--- src/rtl/aurora_tx_frame_arbiter.sv ---
// Frame-locked round-robin arbiter that shares one Aurora TX FIFO among SRC_CNT AXI-S
// sources, forwarding the granted frame through a 2-entry registered skid stage.
module aurora_tx_frame_arbiter #(
    parameter int  DATA_W  = 8,
    parameter int  KEEP_W  = DATA_W / 8,
    parameter int  SRC_CNT = 4,
    localparam int SEL_W   = $clog2(SRC_CNT)
) (
    input  logic                      clk,
    input  logic                      rst,
    input  logic                      fifo_ready,
    input  logic [SRC_CNT*DATA_W-1:0] i_tdata,
    input  logic [SRC_CNT*KEEP_W-1:0] i_tkeep,
    input  logic [SRC_CNT-1:0]        i_tvalid,
    input  logic [SRC_CNT-1:0]        i_tlast,
    output logic [SRC_CNT-1:0]        i_tready,
    output logic [DATA_W-1:0]         o_tdata,
    output logic [KEEP_W-1:0]         o_tkeep,
    output logic                      o_tvalid,
    output logic                      o_tlast,
    input  logic                      o_tready,
    output logic [SEL_W-1:0]          grant_id,
    output logic                      busy
);
    typedef enum logic {IDLE, XFER} state_t;

    localparam logic [SEL_W-1:0] LAST_SRC = SEL_W'(SRC_CNT - 1);

    state_t            state_q, state_d;
    logic [SEL_W-1:0]  grant_q, grant_d;
    logic [SEL_W-1:0]  winner, idx;
    logic              found;
    logic [1:0]        cnt_q, cnt_d;
    logic [DATA_W-1:0] data0_q, data0_d, data1_q, data1_d;
    logic [KEEP_W-1:0] keep0_q, keep0_d, keep1_q, keep1_d;
    logic              last0_q, last0_d, last1_q, last1_d;
    logic [DATA_W-1:0] sel_data;
    logic [KEEP_W-1:0] sel_keep;
    logic              sel_valid, sel_last;
    logic              in_ready, push, pop;

    always_comb begin
        sel_data  = '0;
        sel_keep  = '0;
        sel_valid = 1'b0;
        sel_last  = 1'b0;
        for (int k = 0; k < SRC_CNT; k++) begin
            if (grant_q == SEL_W'(k)) begin
                sel_data  = i_tdata[k*DATA_W +: DATA_W];
                sel_keep  = i_tkeep[k*KEEP_W +: KEEP_W];
                sel_valid = i_tvalid[k];
                sel_last  = i_tlast[k];
            end
        end
    end

    // Search ascends from the source after the last grant; idle sources keep their place.
    always_comb begin
        winner = grant_q;
        idx    = grant_q;
        found  = 1'b0;
        for (int i = 1; i <= SRC_CNT; i++) begin
            idx = SEL_W'((int'(grant_q) + i) % SRC_CNT);
            if (!found && i_tvalid[idx]) begin
                winner = idx;
                found  = 1'b1;
            end
        end
    end

    always_comb begin
        in_ready = (state_q == XFER) && (cnt_q != 2'd2);
        push     = in_ready && sel_valid;
        pop      = (cnt_q != 2'd0) && o_tready;

        i_tready = '0;
        for (int k = 0; k < SRC_CNT; k++) begin
            if (in_ready && (grant_q == SEL_W'(k))) begin
                i_tready[k] = 1'b1;
            end
        end

        state_d = state_q;
        grant_d = grant_q;
        case (state_q)
            IDLE: begin
                if (fifo_ready && found) begin
                    state_d = XFER;
                    grant_d = winner;
                end
            end
            XFER: begin
                if (push && sel_last) begin
                    state_d = IDLE;
                end
            end
            default: state_d = IDLE;
        endcase

        // Entry 0 always holds the word on o_*, so a stalled output never changes.
        cnt_d   = cnt_q;
        data0_d = data0_q;
        keep0_d = keep0_q;
        last0_d = last0_q;
        data1_d = data1_q;
        keep1_d = keep1_q;
        last1_d = last1_q;
        case ({push, pop})
            2'b10: begin
                cnt_d = cnt_q + 2'd1;
                if (cnt_q == 2'd0) begin
                    data0_d = sel_data;
                    keep0_d = sel_keep;
                    last0_d = sel_last;
                end else begin
                    data1_d = sel_data;
                    keep1_d = sel_keep;
                    last1_d = sel_last;
                end
            end
            2'b01: begin
                cnt_d = cnt_q - 2'd1;
                if (cnt_q == 2'd2) begin
                    data0_d = data1_q;
                    keep0_d = keep1_q;
                    last0_d = last1_q;
                end
            end
            2'b11: begin
                data0_d = sel_data;
                keep0_d = sel_keep;
                last0_d = sel_last;
            end
            default: ;
        endcase
    end

    always_ff @(posedge clk or posedge rst) begin
        if (rst) begin
            state_q <= IDLE;
            grant_q <= LAST_SRC;
            cnt_q   <= 2'd0;
            data0_q <= '0;
            keep0_q <= '0;
            last0_q <= 1'b0;
            data1_q <= '0;
            keep1_q <= '0;
            last1_q <= 1'b0;
        end else begin
            state_q <= state_d;
            grant_q <= grant_d;
            cnt_q   <= cnt_d;
            data0_q <= data0_d;
            keep0_q <= keep0_d;
            last0_q <= last0_d;
            data1_q <= data1_d;
            keep1_q <= keep1_d;
            last1_q <= last1_d;
        end
    end

    assign o_tvalid = (cnt_q != 2'd0);
    assign o_tdata  = data0_q;
    assign o_tkeep  = keep0_q;
    assign o_tlast  = last0_q;
    assign grant_id = grant_q;
    assign busy     = (state_q == XFER);

endmodule
--- config.mk ---
export PLATFORM = asap7
export DESIGN_NAME = aurora_tx_frame_arbiter
export DESIGN_NICKNAME = d
export VERILOG_FILES = /design/src/rtl/aurora_tx_frame_arbiter.sv
export SDC_FILE = /design/constraint.sdc
export NUM_CORES = 1
export LEC_CHECK = 0
export BUFFER_PORTS_ARGS = -buffer_cell BUFx2_ASAP7_75t_R
export CAP_MARGIN = 20
export CORE_ASPECT_RATIO = 2
export CORE_MARGIN = 1
export CORE_UTILIZATION = 53
export CORNER = TC
export DETAILED_ROUTE_END_ITERATION = 7
export HOLD_SLACK_MARGIN = 6.0
export PLACE_DENSITY_LB_ADDON = 0.2
export SYNTH_ARGS = -nofsm -noshare
export SYNTH_HDL_FRONTEND = slang
export SYNTH_SLANG_ARGS = --single-unit
--- constraint.sdc ---
# times in ps, capacitances in fF
create_clock -name clk -period 379 [get_ports clk]
set_input_delay 18.95 -clock clk [delete_from_list [all_inputs] [get_ports clk]]
set_output_delay 18.95 -clock clk [all_outputs]
set_load 2 [all_outputs]
==> metrics.md, run 1 <==
| Metric | Value |
|---|---|
| PwrDens | `18900 mW/mm^2` |
| Post-CTS setup buffers | `0` |
| Crit path launch type | `flop` |
| Non-filler cells, final | `395` |
| Register area share after synthesis | `33.3%` |
| Storage cell area | `9.48 sq um` |
| Clock skew | `4.18 ps` |
| Row count | `38` |
| Die Area | `88.7 sq um` |
| Max-Cap Viols | `0` |
| ANT nets after route | `0` |
| Routed WL | `589 um` |
| Wirelength per Cell | `1.49 um` |
| # port buffers | `65` |
| Fin nets | `368` |
| GRT Total Usage | `8.68%` |
| Slew HR | `50.3%` |
| Clk pin slew, worst setup/hold paths | `44 ps` |
| Vias in the first global route | `2289` |
| RePlAce Congestion | `0.542` |
| Largest net degree at the start of global routing | `36` |
| Clk buf depth | `2` |
| H-tree levels | `1` |
| CTS buffer count | `3` |
| Simple-gate share of the synthesized area | `24.3%` |
| RSZ-0062 raised after global routing | `no` |
| YS warnings | `1` |
| ANT cells | `0` |
| CTS Root Cell | `BUFx2` |
| Fillers | `325` |
| Global route overflow | `0` |
| Post-synth cell types | `29` |
| Critical Path RT | `420 ps` |
| M3 WL post-DR | `298 um` |
| Clock latency on the worst-skew pair | `51 ps` |
| Period minus WS final | `367 ps` |
| DR vias/cell | `5.69` |
| Util after Layout | `69.1%` |
| Yosys reg bits | `25` |
| Final Setup Violations | `0` |
| CTS resizes | `0` |
| Multi-input logic area | `16.5 sq um` |
| Main combinational cell family by area after synthesis | `compound AO/OA/AOI/OAI gates` |
| Top_reg_cell synth | `DFFASRHQNx1` |
| Leak pwr | `24.7 nW` |
| FMAX | `2730 MHz` |
| HPWL Detailed | `496 um` |
| Setup tns final | `0 ps` |
| Hold-fix buffers at CTS | `2` |
| CP max FO | `35` |
| Via count | `2246` |
| Pins Over Slew Limit | `0` |
| Adder-Cell Fraction of Synth Area | `0%` |
| Worst Hold Class | `primary input to flop` |
| Arr. time, crit path | `408 ps` |
| Placed insts | `389` |
| DR iter-0 viols | `74` |
| Synthesis-to-layout area growth | `27.9%` |
| Synth Instances | `230` |
| Die height | `12.4 um` |
| Core area | `52.6 sq um` |
| First-pass GRT wire length | `1010 um` |
| Chip width | `7.18 um` |
| Starting Density | `54.0%` |
| Post-synthesis xor/xnor area fraction | `2.31%` |
| Final Cycle Share | `96.8%` |
| Clock sink count | `25` |
| M2 wire length | `196 um` |
| Mapped Area | `28.4 sq um` |
| M4 WL | `75 um` |
| Setup crit end kind | `flop` |
| Share of layout cells above drive strength 1 | `46.1%` |
| Worst slew pin tran | `159 ps` |
| Post-synthesis compound-gate area fraction | `31.4%` |
| Outcome | `complete, no violations` |
| Final hold vios | `0` |
| Peak VDD IR | `8.12 mV` |
| Synth async-reset ratio | `100%` |
| CTS tree | `built` |
| Worst Hold Slack | `11.1 ps` |
| WS Path Type | `flop to flop` |
| I/O pins | `66` |
| Synthesized area per cell | `0.124 sq um` |
| Residual DRC | `0` |
| 1st-pass router iterations | `4` |
final timing paths:
check	startpoint	to	slack, ps	cells after the start
max in group asynchronous	rst	data1_q[0]$_DFFE_PP0P_	277	4
max	grant_id[1]$_DFFE_PP1P_	grant_id[0]$_DFFE_PP1P_	12	6
min in group asynchronous	rst	o_tdata[2]$_DFFE_PP0P_	14	3
max reg2reg	grant_id[1]$_DFFE_PP1P_	grant_id[0]$_DFFE_PP1P_	12	6
min	o_tready	cnt_q[1]$_DFFE_PP0P_	11	4
min reg2reg	data1_q[0]$_DFFE_PP0P_	data1_q[0]$_DFFE_PP0P_	54	1
per-stage QoR:
step	cell area, sq um	total power [mW]	setup WS (ps)
CTS	36.4	0.690	13.8
global placement	35.9	0.650	25.2
global route	36.4	0.717	2.48
detailed placement	35.9	0.657	18.1
floorplan	29.5	0.593	104
finish	36.4	0.686	12.1
cell type report:
class                           count  share of cell area (%)
Inverter                           30                    3.65
Multi-Input combinational cell    162                    45.3
Tap cell                           76                    6.09
Tie cell                           25                    3.01
Sequential cell                    25                    26.1
Clock buffer                        3                   0.601
Timing Repair Buffer               73                    15.0
Clock inverter                      1                   0.241
flip-flops by register name (all words and copies together) (netlist names):
name,count
busy,1
last1_q,1
data1_q,8
cnt_q,2
o_tdata,8
keep1_q,1
o_tlast,1
o_tkeep,1
grant_id,2
cell families after synthesis:
family | Yosys count
flops | 25
xor+xnor | 4
other cells | 1
compound gates | 80
simple gates | 78
buf+inv | 42
critical path: stages, from the launching register on:
cell         delay, ps
DFFASRHQNx1         97
BUFx3               66
INVx2               58
OR3x1               42
OA211x2             35
OA21x2              25
XNOR2x2             28
metal layers:
metal	global-route usage, %	vias to the layer above	share of wire (%)
M7	0	-	0
M4	4.36	22	13
M2	17.3	1160	33
M3	18.4	147	51
M5	2.26	0	3.2
M6	0	0	0
M1	-	917	-
power by group:
| group | total, mW | switching [mW] | internal [mW] |
|---|---|---|---|
| Sequential | 0.170 | 0.0284 | 0.141 |
| Clock | 0.0346 | 0.0250 | 0.00959 |
| Combinational | 0.482 | 0.247 | 0.235 |
cell usage after synthesis, types with 2 or more instances:
cell type	count	area [sq um]
AND3x1	5	0.437
NAND2x1	29	2.54
BUFx6f	2	0.292
AND2x2	11	0.962
OR2x2	20	1.75
OAI21x1	21	2.45
OA211x2	14	1.63
OR3x1	4	0.350
AO21x1	12	1.05
OR4x1	2	0.204
XNOR2x2	3	0.481
BUFx2	6	0.437
AOI21x1	11	1.28
BUFx3	3	0.262
OA21x2	17	1.74
NOR2x1	5	0.437
DFFASRHQNx1	25	9.48
INVx1	29	1.27
placed cells by master, fill, tap and decap left out:
cell,n
INVx2,1
OA31x2,1
OR2x2,20
BUFx6f,1
OA22x2,1
BUFx3,5
INVx1,29
TIEHIx1,25
BUFx2,70
DFFASRHQNx1,25
OR3x2,1
OR3x1,4
NAND2x1,29
AND2x2,11
OA21x2,17
AND3x1,5
AOI21x1,11
NOR2x1,5
OR5x1,1
AO21x1,12
OA211x2,14
INVx4,1
XNOR2x2,3
XNOR2x1,1
AO32x1,1
AO221x1,1
OAI21x1,21
OA33x2,1
OR4x1,2
Power figures use the tool's default switching activity.
==> inputs of run 2 (changes only) <==
- PLACE_DENSITY: unset -> 0.82
- PLACE_DENSITY_LB_ADDON: 0.2 -> unset
==> metrics.md, run 2 (synthesis gave the netlist of run 1 again) <==
| Metric | Value |
|---|---|
| Outcome | `complete, no violations` |
| RSZ-0062 raised after global routing | `no` |
| FMAX | `2900 MHz` |
| M3 WL post-DR | `294 um` |
| Residual DRC | `0` |
| Clk buf depth | `2` |
| Final Setup Violations | `0` |
| Max-Cap Viols | `0` |
| Chip width | `7.18 um` |
| Clk pin slew, worst setup/hold paths | `43 ps` |
| Placed insts | `388` |
| H-tree levels | `1` |
| Die Area | `88.7 sq um` |
| Wirelength per Cell | `1.48 um` |
| Clock skew | `5.91 ps` |
| Worst Hold Slack | `9.83 ps` |
| CTS buffer count | `3` |
| Final Cycle Share | `91.1%` |
| Setup tns final | `0 ps` |
| Leak pwr | `24.5 nW` |
| CTS tree | `built` |
| Arr. time, crit path | `385 ps` |
| Post-route cell area | `36.2 sq um` |
| Worst slew pin tran | `219 ps` |
| M4 WL | `78 um` |
| CP cell instances | `BUFx6f > INVx2 > OR3x1 > OA211x2 > OA21x2 > XNOR2x2` |
| PwrDens | `18900 mW/mm^2` |
| I/O pins | `66` |
| Share of layout cells above drive strength 1 | `45.7%` |
| Fin nets | `366` |
| Slew HR | `31.5%` |
| Multi-input logic area | `16.5 sq um` |
| Critical Path RT | `419 ps` |
| Final hold vios | `0` |
| CTS resizes | `0` |
| Starting Density | `54.0%` |
| Clock sink count | `25` |
| CP top delay family | `flip-flops` |
| RePlAce Congestion | `0.536` |
| CP max FO | `34` |
| Setup crit end kind | `flop` |
| Storage cell area | `9.48 sq um` |
| Setup ws final | `33.9 ps` |
| Most frequent cells in the layout | `BUFx2, INVx1, NAND2x1, DFFASRHQNx1, TIEHIx1` |
| HPWL Detailed | `496 um` |
| Synthesis-to-layout area growth | `27.3%` |
| WS Path Type | `flop to flop` |
| Via count | `2288` |
| Global route overflow | `0` |
| ANT cells | `0` |
| 1st-pass router iterations | `2` |
| ANT nets after route | `0` |
| Crit path launch type | `flop` |
| Clock latency on the worst-skew pair | `50 ps` |
| DR iter-0 viols | `44` |
| Row count | `38` |
| Non-filler cells, final | `393` |
| DR vias/cell | `5.82` |
| Buf+Inv Stages, Crit Path | `2` |
| Most common cell after layout, fill and taps aside | `BUFx2` |
| Largest net degree at the start of global routing | `35` |
| Vias in the first global route | `2226` |
| Routed WL | `581 um` |
| First-pass GRT wire length | `967 um` |
| Fillers | `327` |
| M2 wire length | `194 um` |
| Pins Over Slew Limit | `0` |
| CP peak stage delay | `106 ps` |
| Peak VDD IR | `7.72 mV` |
| Cell Area, Placed | `35.8 sq um` |
| Worst path slowest cell | `DFFASRHQNx1` |
| Dpl ws | `41.5 ps` |
| Worst Hold Class | `primary input to flop` |
| # port buffers | `65` |
| Period minus WS final | `345 ps` |
| CTS Root Cell | `BUFx2` |
| Die height | `12.4 um` |
| GRT Total Usage | `8.32%` |
| Core area | `52.6 sq um` |
run 2: report_power, final:
part	internal [mW]	switching, mW
clock	0.0108	0.0230
sequential	0.141	0.0334
combinational	0.234	0.241
total	0.386	0.298
run 2: final cells by class:
cell class | instances | area share [%]
sequential | 25 | 26.2
tie | 25 | 3.02
tap | 76 | 6.12
multi-input combinational | 162 | 45.5
timing repair buffer | 71 | 14.7
clock buffer | 4 | 0.806
inverter | 30 | 3.67
run 2: repair_timing:
action                                  in CTS  in global routing
endpoints found under the hold margin        1                  0
setup buffers                                0                  0
hold buffers                                 1                  0
endpoints found under the setup margin       0                  0
run 2: metal layers:
layer,track usage (%),part of all wire (%),vias to the layer above
M1,-,-,914
M4,4.55,13,15
M2,16.9,33,1240
M3,17.3,51,119
M5,1.89,2.4,0
M6,0,0,0
M7,0,0,-
run 2: through the flow:
| stage | util, % | power, mW |
|---|---|---|
| floorplan | - | 0.593 |
| global placement | 68.1 | 0.647 |
| detailed placement | 68.1 | 0.656 |
| CTS | 68.8 | 0.687 |
| global route | 68.8 | 0.713 |
| finish | 68.8 | 0.684 |
run 2: worst paths after layout:
path / startpoint / to / slack (ps) / cells past startpoint
worst max register to register: grant_id[1]$_DFFE_PP1P_ / grant_id[0]$_DFFE_PP1P_ / 34 / 6
worst max-delay path: grant_id[1]$_DFFE_PP1P_ / grant_id[0]$_DFFE_PP1P_ / 34 / 6
worst min-delay path: o_tready / cnt_q[1]$_DFFE_PP0P_ / 10 / 4
min in group asynchronous: rst / o_tdata[7]$_DFFE_PP0P_ / 16 / 2
max in group asynchronous: rst / grant_id[0]$_DFFE_PP1P_ / 275 / 2
worst min register to register: data1_q[1]$_DFFE_PP0P_ / data1_q[1]$_DFFE_PP0P_ / 54 / 1
run 2: worst min-delay path, cell delays in order:
cell and delay [ps]:
BUFx2 16, OR3x1 17, NAND2x1 11, XNOR2x1 20
==> inputs of run 3 (changes only) <==
- REMOVE_ABC_BUFFERS: unset -> 1
==> metrics.md, run 3 (synthesis gave the netlist of run 1 again) <==
| Metric | Value |
|---|---|
| DR iter-0 viols | `33` |
| Core area | `52.6 sq um` |
| Critical Path RT | `421 ps` |
| PwrDens | `19000 mW/mm^2` |
| Final Cycle Share | `85.3%` |
| CTS buffer count | `3` |
| CTS tree | `built` |
| Net Sw Frac | `42.9%` |
| P_sw | `297 uW` |
| Setup ws final | `55.7 ps` |
| Outcome | `complete, no violations` |
| Non-filler cells, final | `393` |
| Routed WL | `537 um` |
| CP max FO | `38` |
| Reg2Reg Launch Point | `grant_id[1]$_DFFE_PP1P_` |
| # port buffers | `65` |
| RSZ-0062 raised after global routing | `no` |
| FMAX | `3090 MHz` |
| Total power | `691 uW` |
| Largest net degree at the start of global routing | `39` |
| Clock sink count | `25` |
| Synthesis-to-layout area growth | `27.7%` |
| Most common cell after layout, fill and taps aside | `BUFx2` |
| Vias in the first global route | `2142` |
| Dpl ws | `60.9 ps` |
| I/O pins | `66` |
| 1st-pass router iterations | `2` |
| Util after Layout | `69.0%` |
| Internal power | `394 uW` |
| Combinational Power Share | `69.3%` |
| DR vias/cell | `5.64` |
| Wirelength per Cell | `1.37 um` |
| Clk buf depth | `2` |
| RePlAce Congestion | `0.528` |
| Clk pin slew, worst setup/hold paths | `44 ps` |
| WS Path Type | `flop to flop` |
| Post-CTS setup buffers | `0` |
| CTS resizes | `0` |
| Clock power frac | `6.3%` |
| Peak VDD IR | `9.69 mV` |
| Die height | `12.4 um` |
| Most frequent cells in the layout | `BUFx2, INVx1, NAND2x1, DFFASRHQNx1, TIEHIx1` |
| Final hold vios | `0` |
| Worst hold start | `o_tready` |
| Hold-fix buffers at CTS | `1` |
| Crit path launch type | `flop` |
| Pins Over Slew Limit | `0` |
| Post-route cell area | `36.3 sq um` |
| Clock latency on the worst-skew pair | `52 ps` |
| Leak pwr | `24.7 nW` |
| Starting Density | `54.0%` |
| Setup tns final | `0 ps` |
| Worst Setup SP | `grant_id[1]$_DFFE_PP1P_` |
| CTS Root Cell | `BUFx2` |
| Worst slew pin tran | `215 ps` |
| Fin nets | `366` |
| GRT Total Usage | `7.66%` |
| Arr. time, crit path | `365 ps` |
| Flop pwr share | `24.4%` |
| Worst Hold Class | `primary input to flop` |
| Via count | `2218` |
| Chip width | `7.18 um` |
| First-pass GRT wire length | `898 um` |
| Residual DRC | `0` |
| HPWL Detailed | `449 um` |
| Setup crit end kind | `flop` |
| Period minus WS final | `323 ps` |
| Global route overflow | `0` |
| Row count | `38` |
| H-tree levels | `1` |
| Share of layout cells above drive strength 1 | `45.7%` |
| Max-Cap Viols | `0` |
| Worst Hold Slack | `11.0 ps` |
| Clock skew | `5.71 ps` |
| ANT nets after route | `0` |
| Cell Area, Placed | `35.8 sq um` |
| ANT cells | `0` |
| Final Setup Violations | `0` |
| Die Area | `88.7 sq um` |
| Slew HR | `32.7%` |
| Placed insts | `388` |
## run 3: final timing paths
| kind | endpoint | slack, ps | cells after the start |
|---|---|---|---|
| worst min register to register | data1_q[0]$_DFFE_PP0P_ | 54 | 1 |
| worst max register to register | grant_id[0]$_DFFE_PP1P_ | 56 | 6 |
| worst min-delay path | cnt_q[1]$_DFFE_PP0P_ | 11 | 4 |
| min in group asynchronous | o_tdata[1]$_DFFE_PP0P_ | 16 | 2 |
| max in group asynchronous | grant_id[1]$_DFFE_PP1P_ | 280 | 2 |
| worst max-delay path | grant_id[0]$_DFFE_PP1P_ | 56 | 6 |
## run 3: layout make-up
cell class              count  area [sq um]
multi-input cells         162          16.5
flip-flops and latches     25          9.48
fillers                   294          16.3
tie cells                  25          1.09
clock buffers               4         0.423
well taps                  76          2.22
inverters                  30          1.33
repair buffers             71          5.31
## run 3: power groups by stage
stage	Clock, mW	Sequential [mW]	Combinational, mW
3_5_place_dp	0	0.172	0.480
6_report	0.0434	0.169	0.479
3_3_place_gp	0	0.171	0.473
5_1_grt	0.0455	0.172	0.502
2_1_floorplan	0	0.191	0.377
4_1_cts	0.0438	0.169	0.482
## run 3: layer usage
layer  GRT usage (%)  up-vias  wire (um)
M1                 -      914          -
M2              15.3     1169        184
M3              15.4      113        269
M4              3.97       22         63
M5              2.96        0         19
M6                 0        0          0
M7                 0        -          0
## run 3: critical path, stage by stage (launching register included)
cell         delay (ps)
DFFASRHQNx1          90
BUFx6f               45
INVx2                46
OR3x1                40
OA211x2              35
OA21x2               25
XNOR2x2              28
